File: config.mk
export PLATFORM = asap7
export DESIGN_NAME = sample_dac_serializer
export DESIGN_NICKNAME = d
export VERILOG_FILES = /design/src/rtl/sample_dac_serializer.sv
export SDC_FILE = /design/constraint.sdc
export NUM_CORES = 1
export LEC_CHECK = 0
export ABC_AREA = 1
export BUFFER_PORTS_ARGS = -buffer_cell BUFx4_ASAP7_75t_R
export CAP_MARGIN = 25
export CORE_UTILIZATION = 45
export CORNER = TC
export CTS_CLUSTER_SIZE = 25
export DETAILED_ROUTE_END_ITERATION = 8
export HOLD_SLACK_MARGIN = 6.0
export PLACE_DENSITY = 0.73
export SLEW_MARGIN = 5
export SYNTH_ARGS = -nofsm -noshare
export SYNTH_HDL_FRONTEND = slang
export SYNTH_SLANG_ARGS = --single-unit
export TNS_END_PERCENT = 50
File: constraint.sdc
# times in ps, capacitances in fF
create_clock -name clk_i -period 330 [get_ports clk_i]
set_input_delay 33 -clock clk_i [delete_from_list [all_inputs] [get_ports clk_i]]
set_output_delay 33 -clock clk_i [all_outputs]
set_load 1 [all_outputs]
File: src/rtl/sample_dac_serializer.sv
// SPI serializer for a 16-bit DAC: samples are queued in a 4-entry FIFO and
// shipped as {CMD, sample, 4'b0000} frames, MSB first, SPI mode 0.
module sample_dac_serializer #(
  parameter int unsigned CLK_DIV = 2,
  parameter logic [3:0]  CMD     = 4'b0011
) (
  input  logic       clk_i,
  input  logic       rst_i,
  input  logic [7:0] data_i,
  input  logic       data_valid_strobe_i,
  input  logic       enable_i,
  output logic       sclk_o,
  output logic       mosi_o,
  output logic       cs_n_o,
  output logic       busy_o,
  output logic       overflow_o,
  output logic [2:0] fill_level_o
);

  typedef enum logic [2:0] {
    IDLE  = 3'd0,
    LOAD  = 3'd1,
    SHIFT = 3'd2,
    HOLD  = 3'd3,
    GAP   = 3'd4
  } state_t;

  localparam logic [7:0] DIV_LAST = 8'(CLK_DIV - 1);

  state_t      state_r;
  logic [7:0]  div_cnt_r;
  logic [4:0]  half_cnt_r;
  logic [15:0] shift_r;
  logic        sclk_r;
  logic        mosi_r;
  logic        cs_n_r;
  logic        busy_r;
  logic        overflow_r;
  logic [7:0]  mem_r [4];
  logic [1:0]  wr_ptr_r;
  logic [1:0]  rd_ptr_r;
  logic [2:0]  count_r;
  logic        strb_r;
  logic [7:0]  data_r;
  logic        pop_s;
  logic        wr_s;
  logic        drop_s;
  logic        div_done_s;

  // FIFO handshake: a pop frees a slot in the same cycle, so a full FIFO still accepts then.
  always_comb begin
    pop_s      = 1'b0;
    wr_s       = 1'b0;
    drop_s     = 1'b0;
    div_done_s = (div_cnt_r == DIV_LAST);
    if ((state_r == IDLE) && enable_i && (count_r != 3'd0)) begin
      pop_s = 1'b1;
    end else begin
      pop_s = 1'b0;
    end
    if (strb_r && ((count_r != 3'd4) || pop_s)) begin
      wr_s = 1'b1;
    end else begin
      wr_s = 1'b0;
    end
    if (strb_r && !wr_s) begin
      drop_s = 1'b1;
    end else begin
      drop_s = 1'b0;
    end
  end

  // Input capture stage for the strobe and its sample.
  always_ff @(posedge clk_i or posedge rst_i) begin
    if (rst_i) begin
      strb_r <= 1'b0;
      data_r <= 8'd0;
    end else begin
      strb_r <= data_valid_strobe_i;
      if (data_valid_strobe_i) begin
        data_r <= data_i;
      end
    end
  end

  // Sample storage; validity is tracked by count_r, so the array needs no reset.
  always_ff @(posedge clk_i) begin
    if (wr_s) begin
      mem_r[wr_ptr_r] <= data_r;
    end
  end

  // FIFO pointers, occupancy and sticky overflow flag.
  always_ff @(posedge clk_i or posedge rst_i) begin
    if (rst_i) begin
      wr_ptr_r   <= 2'd0;
      rd_ptr_r   <= 2'd0;
      count_r    <= 3'd0;
      overflow_r <= 1'b0;
    end else begin
      if (wr_s) begin
        wr_ptr_r <= wr_ptr_r + 2'd1;
      end
      if (pop_s) begin
        rd_ptr_r <= rd_ptr_r + 2'd1;
      end
      case ({wr_s, pop_s})
        2'b10:   count_r <= count_r + 3'd1;
        2'b01:   count_r <= count_r - 3'd1;
        default: count_r <= count_r;
      endcase
      if (drop_s) begin
        overflow_r <= 1'b1;
      end
    end
  end

  // Frame sequencer; outputs are registered alongside the state they belong to.
  always_ff @(posedge clk_i or posedge rst_i) begin
    if (rst_i) begin
      state_r    <= IDLE;
      div_cnt_r  <= 8'd0;
      half_cnt_r <= 5'd0;
      shift_r    <= 16'd0;
      sclk_r     <= 1'b0;
      mosi_r     <= 1'b0;
      cs_n_r     <= 1'b1;
      busy_r     <= 1'b0;
    end else begin
      case (state_r)
        IDLE: begin
          sclk_r    <= 1'b0;
          div_cnt_r <= 8'd0;
          if (pop_s) begin
            state_r    <= LOAD;
            shift_r    <= {CMD, mem_r[rd_ptr_r], 4'b0000};
            mosi_r     <= CMD[3];
            cs_n_r     <= 1'b0;
            busy_r     <= 1'b1;
            half_cnt_r <= 5'd0;
          end else begin
            mosi_r <= 1'b0;
            cs_n_r <= 1'b1;
            busy_r <= 1'b0;
          end
        end
        LOAD: begin
          state_r   <= SHIFT;
          div_cnt_r <= 8'd0;
        end
        SHIFT: begin
          if (div_done_s) begin
            div_cnt_r  <= 8'd0;
            sclk_r     <= ~sclk_r;
            half_cnt_r <= half_cnt_r + 5'd1;
            // Data advances on the falling edge so it is stable at the next rise.
            if (sclk_r) begin
              mosi_r  <= shift_r[14];
              shift_r <= {shift_r[14:0], 1'b0};
            end
            if (half_cnt_r == 5'd31) begin
              state_r <= HOLD;
            end
          end else begin
            div_cnt_r <= div_cnt_r + 8'd1;
          end
        end
        HOLD: begin
          if (div_done_s) begin
            state_r   <= GAP;
            div_cnt_r <= 8'd0;
            cs_n_r    <= 1'b1;
            mosi_r    <= 1'b0;
          end else begin
            div_cnt_r <= div_cnt_r + 8'd1;
          end
        end
        GAP: begin
          if (div_done_s) begin
            state_r   <= IDLE;
            div_cnt_r <= 8'd0;
            busy_r    <= 1'b0;
          end else begin
            div_cnt_r <= div_cnt_r + 8'd1;
          end
        end
        default: begin
          state_r   <= IDLE;
          div_cnt_r <= 8'd0;
          sclk_r    <= 1'b0;
          mosi_r    <= 1'b0;
          cs_n_r    <= 1'b1;
          busy_r    <= 1'b0;
        end
      endcase
    end
  end

  assign sclk_o       = sclk_r;
  assign mosi_o       = mosi_r;
  assign cs_n_o       = cs_n_r;
  assign busy_o       = busy_r;
  assign overflow_o   = overflow_r;
  assign fill_level_o = count_r;

endmodule

==> results of run 1 <==
[how the worst min path moves through the flow]
stage                        start         endpoint  slack [ps]
3_3_place_gp            shift_r[4]       shift_r[4]          56
5_1_grt                  data_i[0]        data_r[0]           7
2_1_floorplan  data_valid_strobe_i           strb_r          23
4_1_cts                  data_i[0]        data_r[0]           8
3_5_place_dp            shift_r[6]       shift_r[6]          56
6_report                     rst_i  fill_level_o[0]          10
[power by group through the flow]
stage          combinational (mW)  sequential (mW)  clock (mW)
2_1_floorplan               0.698            0.506           0
3_3_place_gp                0.739            0.519           0
3_5_place_dp                0.749            0.521           0
4_1_cts                     0.753            0.510       0.205
5_1_grt                     0.791            0.517       0.213
6_report                    0.748            0.509       0.200
[metal layers]
metal	GRT usage, %	wire length (um)
M4	1.682	42
M3	13.07	486
M2	14.14	386
M6	0	0
M5	2.012	20
M7	0	0
[through the flow]
| step | util (%) | setup WS, ps | total power, mW | area, um2 |
|---|---|---|---|---|
| detailed placement | 49.59 | 27.50 | 1.269 | 68.09 |
| global route | 51.58 | 11.69 | 1.521 | 70.82 |
| finish | 51.58 | 27.97 | 1.457 | 70.82 |
| global placement | 49.59 | 31.62 | 1.258 | 68.09 |
| CTS | 51.58 | 27.09 | 1.468 | 70.82 |
| floorplan | - | 38.20 | 1.204 | 65.30 |
[synthesized netlist by cell type]
cell type | n | area [um2]
XOR2x2 | 7 | 1.123
OA21x2 | 5 | 0.5103
OAI21x1 | 58 | 6.765
OR3x1 | 4 | 0.3499
AND4x1 | 2 | 0.2041
BUFx2 | 15 | 1.094
BUFx12f | 5 | 1.312
AOI22x1 | 1 | 0.1458
DFFHQNx1 | 32 | 9.331
DFFASRHQNx1 | 48 | 18.20
NOR2x1 | 35 | 3.062
NOR2x2 | 2 | 0.2916
NAND2x2 | 6 | 0.8748
OAI22x1 | 9 | 1.312
NAND3x1 | 7 | 1.123
BUFx3 | 1 | 0.08748
NAND3x2 | 5 | 1.458
AO21x1 | 37 | 3.237
AND3x1 | 9 | 0.7873
INVx4 | 1 | 0.08748
NAND2x1 | 62 | 5.424
AND2x2 | 17 | 1.487
AOI21x1 | 13 | 1.516
BUFx6f | 1 | 0.1458
TIEHIx1 | 1 | 0.04374
INVx2 | 3 | 0.1750
INVx1 | 71 | 3.106
[area by class of cell]
type	instances	area, um2	share of cell area, %
inverters	75	3.383	4.777
well taps	86	2.508	3.541
clock inverters	1	0.07290	0.1029
repair buffers	41	3.703	5.230
multi-input cells	279	29.67	41.90
tie cells	48	2.100	2.965
flip-flops and latches	80	27.53	38.87
clock buffers	14	1.852	2.615
[worst register-to-register path: stages, from the launching register on]
cell	delay (ps)
DFFASRHQNx1	88
INVx4	20
NOR2x2	22
NAND3x2	16
NAND2x2	39
NAND3x2	49
BUFx3	42
OAI21x1	13
[kinds of logic (layout without fill, tap and decap cells)]
| group | Yosys count | count (layout) | synth area share, % |
|---|---|---|---|
| AOI/OAI and AO/OA | 123 | 123 | 21.32 |
| xor gates and xnor gates | 7 | 7 | 1.775 |
| buffers and inverters | 97 | 131 | 9.497 |
| DFF | 80 | 80 | 43.52 |
| other | 1 | 48 | 0.06916 |
| and+or+nand+nor | 149 | 149 | 23.81 |
[sequential cells by signal (all words and copies together), names as in the netlist]
name,count
busy_o,1
cs_n_o,1
data_r,8
div_cnt_r,8
fill_level_o,3
half_cnt_r,5
mem_r,32
mosi_o,1
overflow_o,1
rd_ptr_r,2
sclk_o,1
shift_r,11
state_r,3
strb_r,1
wr_ptr_r,2
[what timing repair did]
| item | in CTS | in global routing |
|---|---|---|
| hold endpoints to repair | 28 | 0 |
| setup buffers | 0 | 0 |
| hold buffers | 11 | 0 |
==> impl_metrics.json, run 1 <==
{
  "drt_pass1_iterations": 3,
  "critical_path_buf_inv_count": 2,
  "port_buffers": 19,
  "drt_iter0_drc": 61,
  "setup_viol_count_final": 0,
  "pin_count": 20,
  "routed-via-count": 3769,
  "p_per_area_nw_per_um2": 20570,
  "synthDistinctLibCells": 27,
  "ys_warn_count": 1,
  "via_per_inst": 6.040,
  "grt-ovfl-total": 0,
  "yosys_register_bits": 80,
  "crit_chain": "INVx4 > NOR2x2 > NAND3x2 > NAND2x2 > NAND3x2 > BUFx3 > OAI21x1",
  "timing.hold.ws_ps": 9.657,
  "crit_path_top_delay_cell": "DFFASRHQNx1",
  "final_nets": 546,
  "crit_type": "reg2reg",
  "switchingPower_mw": 0.6161,
  "tightest_slew_ps": 107.7,
  "end_kind": "register",
  "syn_area_um2": 63.25,
  "fillCellCount": 707,
  "crit_required_ps": 379,
  "grt_max_degree": 30,
  "cap_violations": 0,
  "crit_path_max_incr_delay_ps": 88,
  "pwr-share-seq_pct": 34.9,
  "clock-sinks": 80,
  "layout-drive-gt1-share_pct": 19.14,
  "outcome": "finished, final reports clean",
  "fmax_mhz": 3311,
  "crit_family": "simple AND/OR/NAND/NOR gates",
  "clkTransAtPathRegs_ps": 23,
  "p_leak_nw": 48.60,
  "dpl.hpwl_um": 695.5,
  "slew_headroom_pct": 66.33,
  "critPathMostFrequentCell": "NAND3x2",
  "critPathCapture": "mem_r[1][3]",
  "core.rowCount": 43,
  "dp_cells": 598,
  "chipHeight_um": 13.86,
  "critPathLaunchType": "register",
  "fin_crit_sh_pct": 91.52,
  "p_int_mw": 0.8405,
  "rr_startpoint": "state_r[1]",
  "core-area_um2": 137.3,
  "n_antenna_cell": 0,
  "cts_resized": 0,
  "crit_arrival_ps": 351,
  "vdd_ir_drop_max_uv": 6712,
  "stdcell_count": 624,
  "comb_power_share_pct": 51.3,
  "reg2reg_slack_ps": 28,
  "drt-total-wl_um": 936,
  "grt_pass1_vias": 3649,
  "final_max_slew_viol_count": 0,
  "skew_ps": 4.560,
  "cts_tree": "done",
  "pwr-share-clk_pct": 13.7,
  "htree_levels": 3,
  "timing.rr.end": "mem_r[1][3]",
  "netlist_instances": 457,
  "reg2reg_depth": 7,
  "cts_max_path_buffers": 2,
  "wl_per_cell_um": 1.500,
  "insertion_delay_ps": 64,
  "power_switching_share_pct": 42.30,
  "final_common_cell": "INVx1",
  "die_w_um": 13.86,
  "cts_root_buf": "BUFx4",
  "initial_core_util_pct": 46.07,
  "syn_avg_cell_area_um2": 0.1384,
  "setup_tns_ps": 0,
  "crit_cells": 7,
  "crit_start": "state_r[1]",
  "track_usage_pct": 6.335,
  "rsz0062_at_grt": "false",
  "final_cell_mix": "INVx1, NAND2x1, OAI21x1",
  "hold_violations": 0,
  "cts_made_buffers": 9,
  "grt_pass1_wl_mm": 1.609,
  "holdCritPathClass": "in2async",
  "fin_crit_ps": 302.0,
  "synthToLayoutAreaGrowth_pct": 11.96,
  "place_congestion": 0.5085,
  "route.detailed.drc": 0,
  "synth_seq_area_share_pct": 43.52,
  "worstPathMaxFanout": 15,
  "detail-route-antenna-nets": 0,
  "die_area_um2": 192.0
}
Power figures use the tool's default switching activity.
==> run 2, diff against run 1 <==
--- a/config.mk
+++ b/config.mk
@@ -13,7 +13,6 @@
 export CTS_CLUSTER_SIZE = 25
 export DETAILED_ROUTE_END_ITERATION = 8
 export HOLD_SLACK_MARGIN = 6.0
-export PLACE_DENSITY = 0.73
 export SLEW_MARGIN = 5
 export SYNTH_ARGS = -nofsm -noshare
 export SYNTH_HDL_FRONTEND = slang
==> run 2 against run 1 <==
Net effect:
- sequential power about the same
- maximum frequency increased by 0.15%
- global-route usage increased by 0.17 points
- routed wire length increased by 2.0%
- first-iteration DRC count increased by 49%
- critical endpoint is now mem_r[1][4]
==> impl_metrics.json, run 2 (synthesized netlist as in run 1, its figures left out) <==
{
  "timing.hold.ws_ps": 15.48,
  "core-area_um2": 137.3,
  "die_area_um2": 192.0,
  "clock-sinks": 80,
  "crit_required_ps": 380,
  "stdcell_count": 630,
  "slew_headroom_pct": 59.59,
  "placed_area_um2": 68.00,
  "routed-via-count": 3740,
  "cts_tree": "done",
  "synthToLayoutAreaGrowth_pct": 13.02,
  "fin_crit_sh_pct": 91.39,
  "cts_root_buf": "BUFx4",
  "port_buffers": 19,
  "setup_tns_ps": 0,
  "cts_made_buffers": 9,
  "grt_pass1_vias": 3629,
  "power_switching_share_pct": 42.39,
  "die_w_um": 13.86,
  "skew_ps": 3.844,
  "crit_arrival_ps": 352,
  "fin_crit_ps": 301.6,
  "dpl.hpwl_um": 714.4,
  "vdd_ir_drop_max_uv": 6451,
  "area.sequential_um2": 27.53,
  "drt-total-wl_um": 955,
  "p_per_area_nw_per_um2": 20570,
  "cap_violations": 0,
  "n_antenna_cell": 0,
  "pwr-share-seq_pct": 34.6,
  "layout-drive-gt1-share_pct": 20.04,
  "pwr-share-clk_pct": 14.6,
  "multi_input_area_um2": 29.67,
  "place_congestion": 0.5091,
  "worstPathMaxFanout": 17,
  "clkTransAtPathRegs_ps": 26,
  "rsz0062_at_grt": "false",
  "insertion_delay_ps": 64,
  "grt_max_degree": 28,
  "final_cell_area_um2": 71.49,
  "fillCellCount": 706,
  "dp_cells": 595,
  "setup_viol_count_final": 0,
  "grt-ovfl-total": 0,
  "holdCritPathClass": "in2async",
  "fmax_mhz": 3316,
  "cts_resized": 0,
  "p_leak_nw": 49.36,
  "track_usage_pct": 6.506,
  "pin_count": 20,
  "chipHeight_um": 13.86,
  "comb_power_share_pct": 50.7,
  "route.detailed.drc": 0,
  "final_max_slew_viol_count": 0,
  "hold_violations": 0,
  "initial_core_util_pct": 46.07,
  "p_int_mw": 0.8472,
  "final_common_cell": "INVx1",
  "htree_levels": 3,
  "wl_per_cell_um": 1.516,
  "largest_reg_flops": 32,
  "outcome": "finished, final reports clean",
  "top_register": "mem_r",
  "final_cell_mix": "INVx1, NAND2x1, OAI21x1",
  "critPathLaunchType": "register",
  "grt_pass1_wl_mm": 1.629,
  "crit_type": "reg2reg",
  "detail-route-antenna-nets": 0,
  "core.rowCount": 43,
  "drt_pass1_iterations": 3,
  "tightest_slew_ps": 129.3,
  "switchingPower_mw": 0.6234,
  "end_kind": "register",
  "reg_top3": "mem_r x32, shift_r x11",
  "cts_max_path_buffers": 2,
  "via_per_inst": 5.937,
  "drt_iter0_drc": 91,
  "final_nets": 551
}
==> run 2: cell types whose count changed in the layout (fill, tap and decap cells not counted) <==
cell and change:
BUFx2 +7, BUFx3 -6, BUFx6f +3, INVx3 +2, BUFx10 +1, BUFx4 -1
==> run 2: power groups by stage <==
| stage | Sequential, mW | Combinational (mW) | Clock (mW) |
|---|---|---|---|
| final | 0.509 | 0.746 | 0.215 |
| after global routing | 0.518 | 0.790 | 0.228 |
| after CTS | 0.511 | 0.751 | 0.219 |
| after detailed placement | 0.522 | 0.746 | 0 |
| after global placement | 0.521 | 0.741 | 0 |
| after floorplan | 0.506 | 0.698 | 0 |
==> run 2: final cells by class <==
type | count | area share, %
multi-input combinational | 279 | 41.51
sequential | 80 | 38.51
timing repair buffer | 46 | 5.874
inverter | 75 | 4.732
tap | 86 | 3.508
tie | 48 | 2.937
clock buffer | 13 | 2.631
clock inverter | 3 | 0.3059
==> run 2: timing repair <==
action / in CTS / in global routing
hold buffers: 11 / 8
hold endpoints to repair: 34 / 8
setup buffers: 0 / 0
==> run 2: final timing paths <==
path / startpoint / endpoint / slack, ps / depth (start not counted)
setup / recovery: state_r[1] / mem_r[1][4] / 28 / 7
hold / removal: rst_i / data_r[2] / 15 / 3
setup reg to reg: state_r[1] / mem_r[1][4] / 28 / 7
hold reg to reg: shift_r[4] / shift_r[4] / 55 / 1
max in group asynchronous: rst_i / div_cnt_r[5] / 229 / 4
min in group clk_i: enable_i / cs_n_o / 18 / 4
==> run 2: worst max-delay path, cell delays in order, from the launching register on <==
cell,delay (ps)
DFFASRHQNx1,90
INVx4,22
NOR2x2,23
NAND3x2,21
NAND2x2,30
NAND3x2,62
NAND2x1,22
OAI21x1,12
==> run 2: layer usage <==
metal  wire, um  track usage, %  part of all wire, %
M7            0               0                    0
M2          409           13.95                   43
M5           22           2.354                  2.3
M4           35           1.826                  3.7
M6            0               0                    0
M3          488           13.61                   51
==> run 2: per-stage QoR <==
step / total power [mW] / utilization [%] / setup slack, ps
4_1_cts: 1.481 / 51.64 / 27.64
3_5_place_dp: 1.268 / 49.53 / 29.18
2_1_floorplan: 1.204 / - / 38.20
3_3_place_gp: 1.261 / 49.53 / 34.08
6_report: 1.471 / 52.07 / 28.43
5_1_grt: 1.536 / 52.07 / 13.41
==> run 3, diff against run 2 <==
--- a/config.mk
+++ b/config.mk
@@ -8,11 +8,13 @@
 export ABC_AREA = 1
 export BUFFER_PORTS_ARGS = -buffer_cell BUFx4_ASAP7_75t_R
 export CAP_MARGIN = 25
-export CORE_UTILIZATION = 45
+export CELL_PAD_IN_SITES_DETAIL_PLACEMENT = 1
+export CELL_PAD_IN_SITES_GLOBAL_PLACEMENT = 2
+export CORE_UTILIZATION = 42
 export CORNER = TC
-export CTS_CLUSTER_SIZE = 25
 export DETAILED_ROUTE_END_ITERATION = 8
 export HOLD_SLACK_MARGIN = 6.0
+export PLACE_DENSITY_LB_ADDON = 0.1
 export SLEW_MARGIN = 5
 export SYNTH_ARGS = -nofsm -noshare
 export SYNTH_HDL_FRONTEND = slang
==> run 3 against run 2 <==
Net effect:
- worst hold slack got worse by 4.1 ps
- die area increased by 6.1%
- sequential power about the same
- largest cell class unchanged
- clock power fell by 17%
- maximum frequency fell by 1.5%
- routed wire length grew 8.4%
- global-route usage rose by 0.12 points
- setup slack got worse by 4.7 ps
- largest power group unchanged
- non-clock buffer count up 1
- core utilization fell by 4.1 points
==> impl_metrics.json, run 3 (synthesized netlist as in run 1, its figures left out) <==
{
  "postCtsSetupBuffers": 0,
  "core-area_um2": 148.3,
  "grt-ovfl-total": 0,
  "cts_made_buffers": 9,
  "holdPathEnd": "data_r[1]",
  "layout-drive-gt1-share_pct": 20.18,
  "grt_pass1_vias": 3834,
  "track_usage_pct": 6.628,
  "drt-total-wl_mm": 1.035,
  "tightest_slew_ps": 124.9,
  "die_w_um": 14.27,
  "timing.rr.end": "mem_r[1][0]",
  "reg2reg_slack_ps": 24,
  "largest_reg_flops": 32,
  "final_cell_mix": "INVx1, NAND2x1, OAI21x1",
  "grt_max_degree": 32,
  "wl_per_cell_um": 1.630,
  "core.rowCount": 45,
  "crit_arrival_ps": 356,
  "synthToLayoutAreaGrowth_pct": 12.49,
  "fin_crit_ps": 306.3,
  "outcome": "finished, final reports clean",
  "rsz0062_at_grt": "false",
  "critPathLaunchType": "register",
  "fmax_mhz": 3265,
  "final_nets": 552,
  "final_common_cell": "INVx1",
  "place_congestion": 0.5111,
  "grt_pass1_wl_mm": 1.785,
  "skew_ps": 4.345,
  "cts_max_path_buffers": 2,
  "cts_tree": "done",
  "die_area_um2": 203.7,
  "route.detailed.drc": 0,
  "holdCritPathClass": "in2reg",
  "drt_iter0_drc": 31,
  "cap_violations": 0,
  "rr_startpoint": "state_r[1]",
  "n_antenna_cell": 0,
  "top_register": "mem_r",
  "whs_path_depth": 3,
  "slew_headroom_pct": 60.96,
  "pin_count": 20,
  "total_power_mw": 1.437,
  "setup_tns_ps": 0,
  "hold_buffers": 11,
  "p_leak_nw": 48.63,
  "end_kind": "register",
  "htree_levels": 3,
  "routed-via-count": 3783,
  "final_max_slew_viol_count": 0,
  "chipHeight_um": 14.27,
  "initial_core_util_pct": 42.65,
  "fin_util_pct": 47.98,
  "clock-sinks": 80,
  "fillCellCount": 998,
  "dp_cells": 601,
  "hold_violations": 0,
  "clkTransAtPathRegs_ps": 25,
  "detail-route-antenna-nets": 0,
  "insertion_delay_ps": 65,
  "cts_resized": 0,
  "crit_type": "reg2reg",
  "port_buffers": 19,
  "worstHoldStart": "data_i[1]",
  "stdcell_count": 635,
  "drt_pass1_iterations": 3,
  "cts_root_buf": "BUFx4",
  "reg_top3": "mem_r x32, shift_r x11",
  "setup_viol_count_final": 0,
  "fin_crit_sh_pct": 92.82,
  "p_per_area_nw_per_um2": 20200,
  "worstPathMaxFanout": 16,
  "via_per_inst": 5.957,
  "dpl.hpwl_um": 766.1,
  "reg2reg_depth": 7,
  "vdd_ir_drop_max_uv": 3214,
  "crit_required_ps": 380
}
[run 3: changes by cell type in the layout (fill, tap and decap cells not counted)]
cell    previous run  this run
BUFx10             2         1
INVx3              3         5
BUFx6f             3         2
BUFx24             1         0
BUFx2             19        18
BUFx3              5         8
[run 3: power breakdown]
part | internal, mW | leakage, nW | switching (mW)
logic | 0.305 | 31.5 | 0.443
registers | 0.430 | 15.2 | 0.0811
clock network | 0.0734 | 1.90 | 0.105
[run 3: cell type report]
class	instances	area [um2]	area share, %
clock buffer	11	1.239	1.742
clock inverter	5	0.3645	0.5123
inverter	75	3.383	4.754
multi-input combinational	279	29.67	41.70
sequential	80	27.53	38.69
tap	90	2.624	3.689
tie	48	2.100	2.951
timing repair buffer	47	4.243	5.963
[run 3: critical path: stages, from the launching register on]
cell and delay (ps):
DFFASRHQNx1 89, INVx4 20, NOR2x2 22, NAND3x2 16, NAND2x2 39, NAND3x2 50, BUFx3 38, OAI21x1 12
[run 3: worst max path at each step]
stage,depth (start not counted),end,start,slack (ps)
global placement,7,mem_r[1][0],state_r[1],28
finish,7,mem_r[1][0],state_r[1],24
floorplan,8,mem_r[1][7],state_r[1],38
CTS,7,mem_r[1][0],state_r[1],22
global route,7,mem_r[1][5],state_r[1],9
detailed placement,7,mem_r[1][0],state_r[1],25
[run 3: metal layers]
metal  global-route usage, %  routed length [um]
M7                         0                   0
M5                     2.192                  20
M2                     15.15                 463
M4                     1.511                  32
M6                         0                   0
M3                     13.40                 518
[run 3: stage by stage]
step | setup WS, ps | instance area, um2 | hold WS (ps)
after floorplan | 38.20 | 65.30 | 22.62
after global placement | 28.08 | 68.23 | 55.23
after detailed placement | 24.92 | 68.23 | 56.12
after CTS | 22.41 | 70.64 | 6.279
after global routing | 9.230 | 71.15 | 7.026
final | 23.70 | 71.15 | 11.38
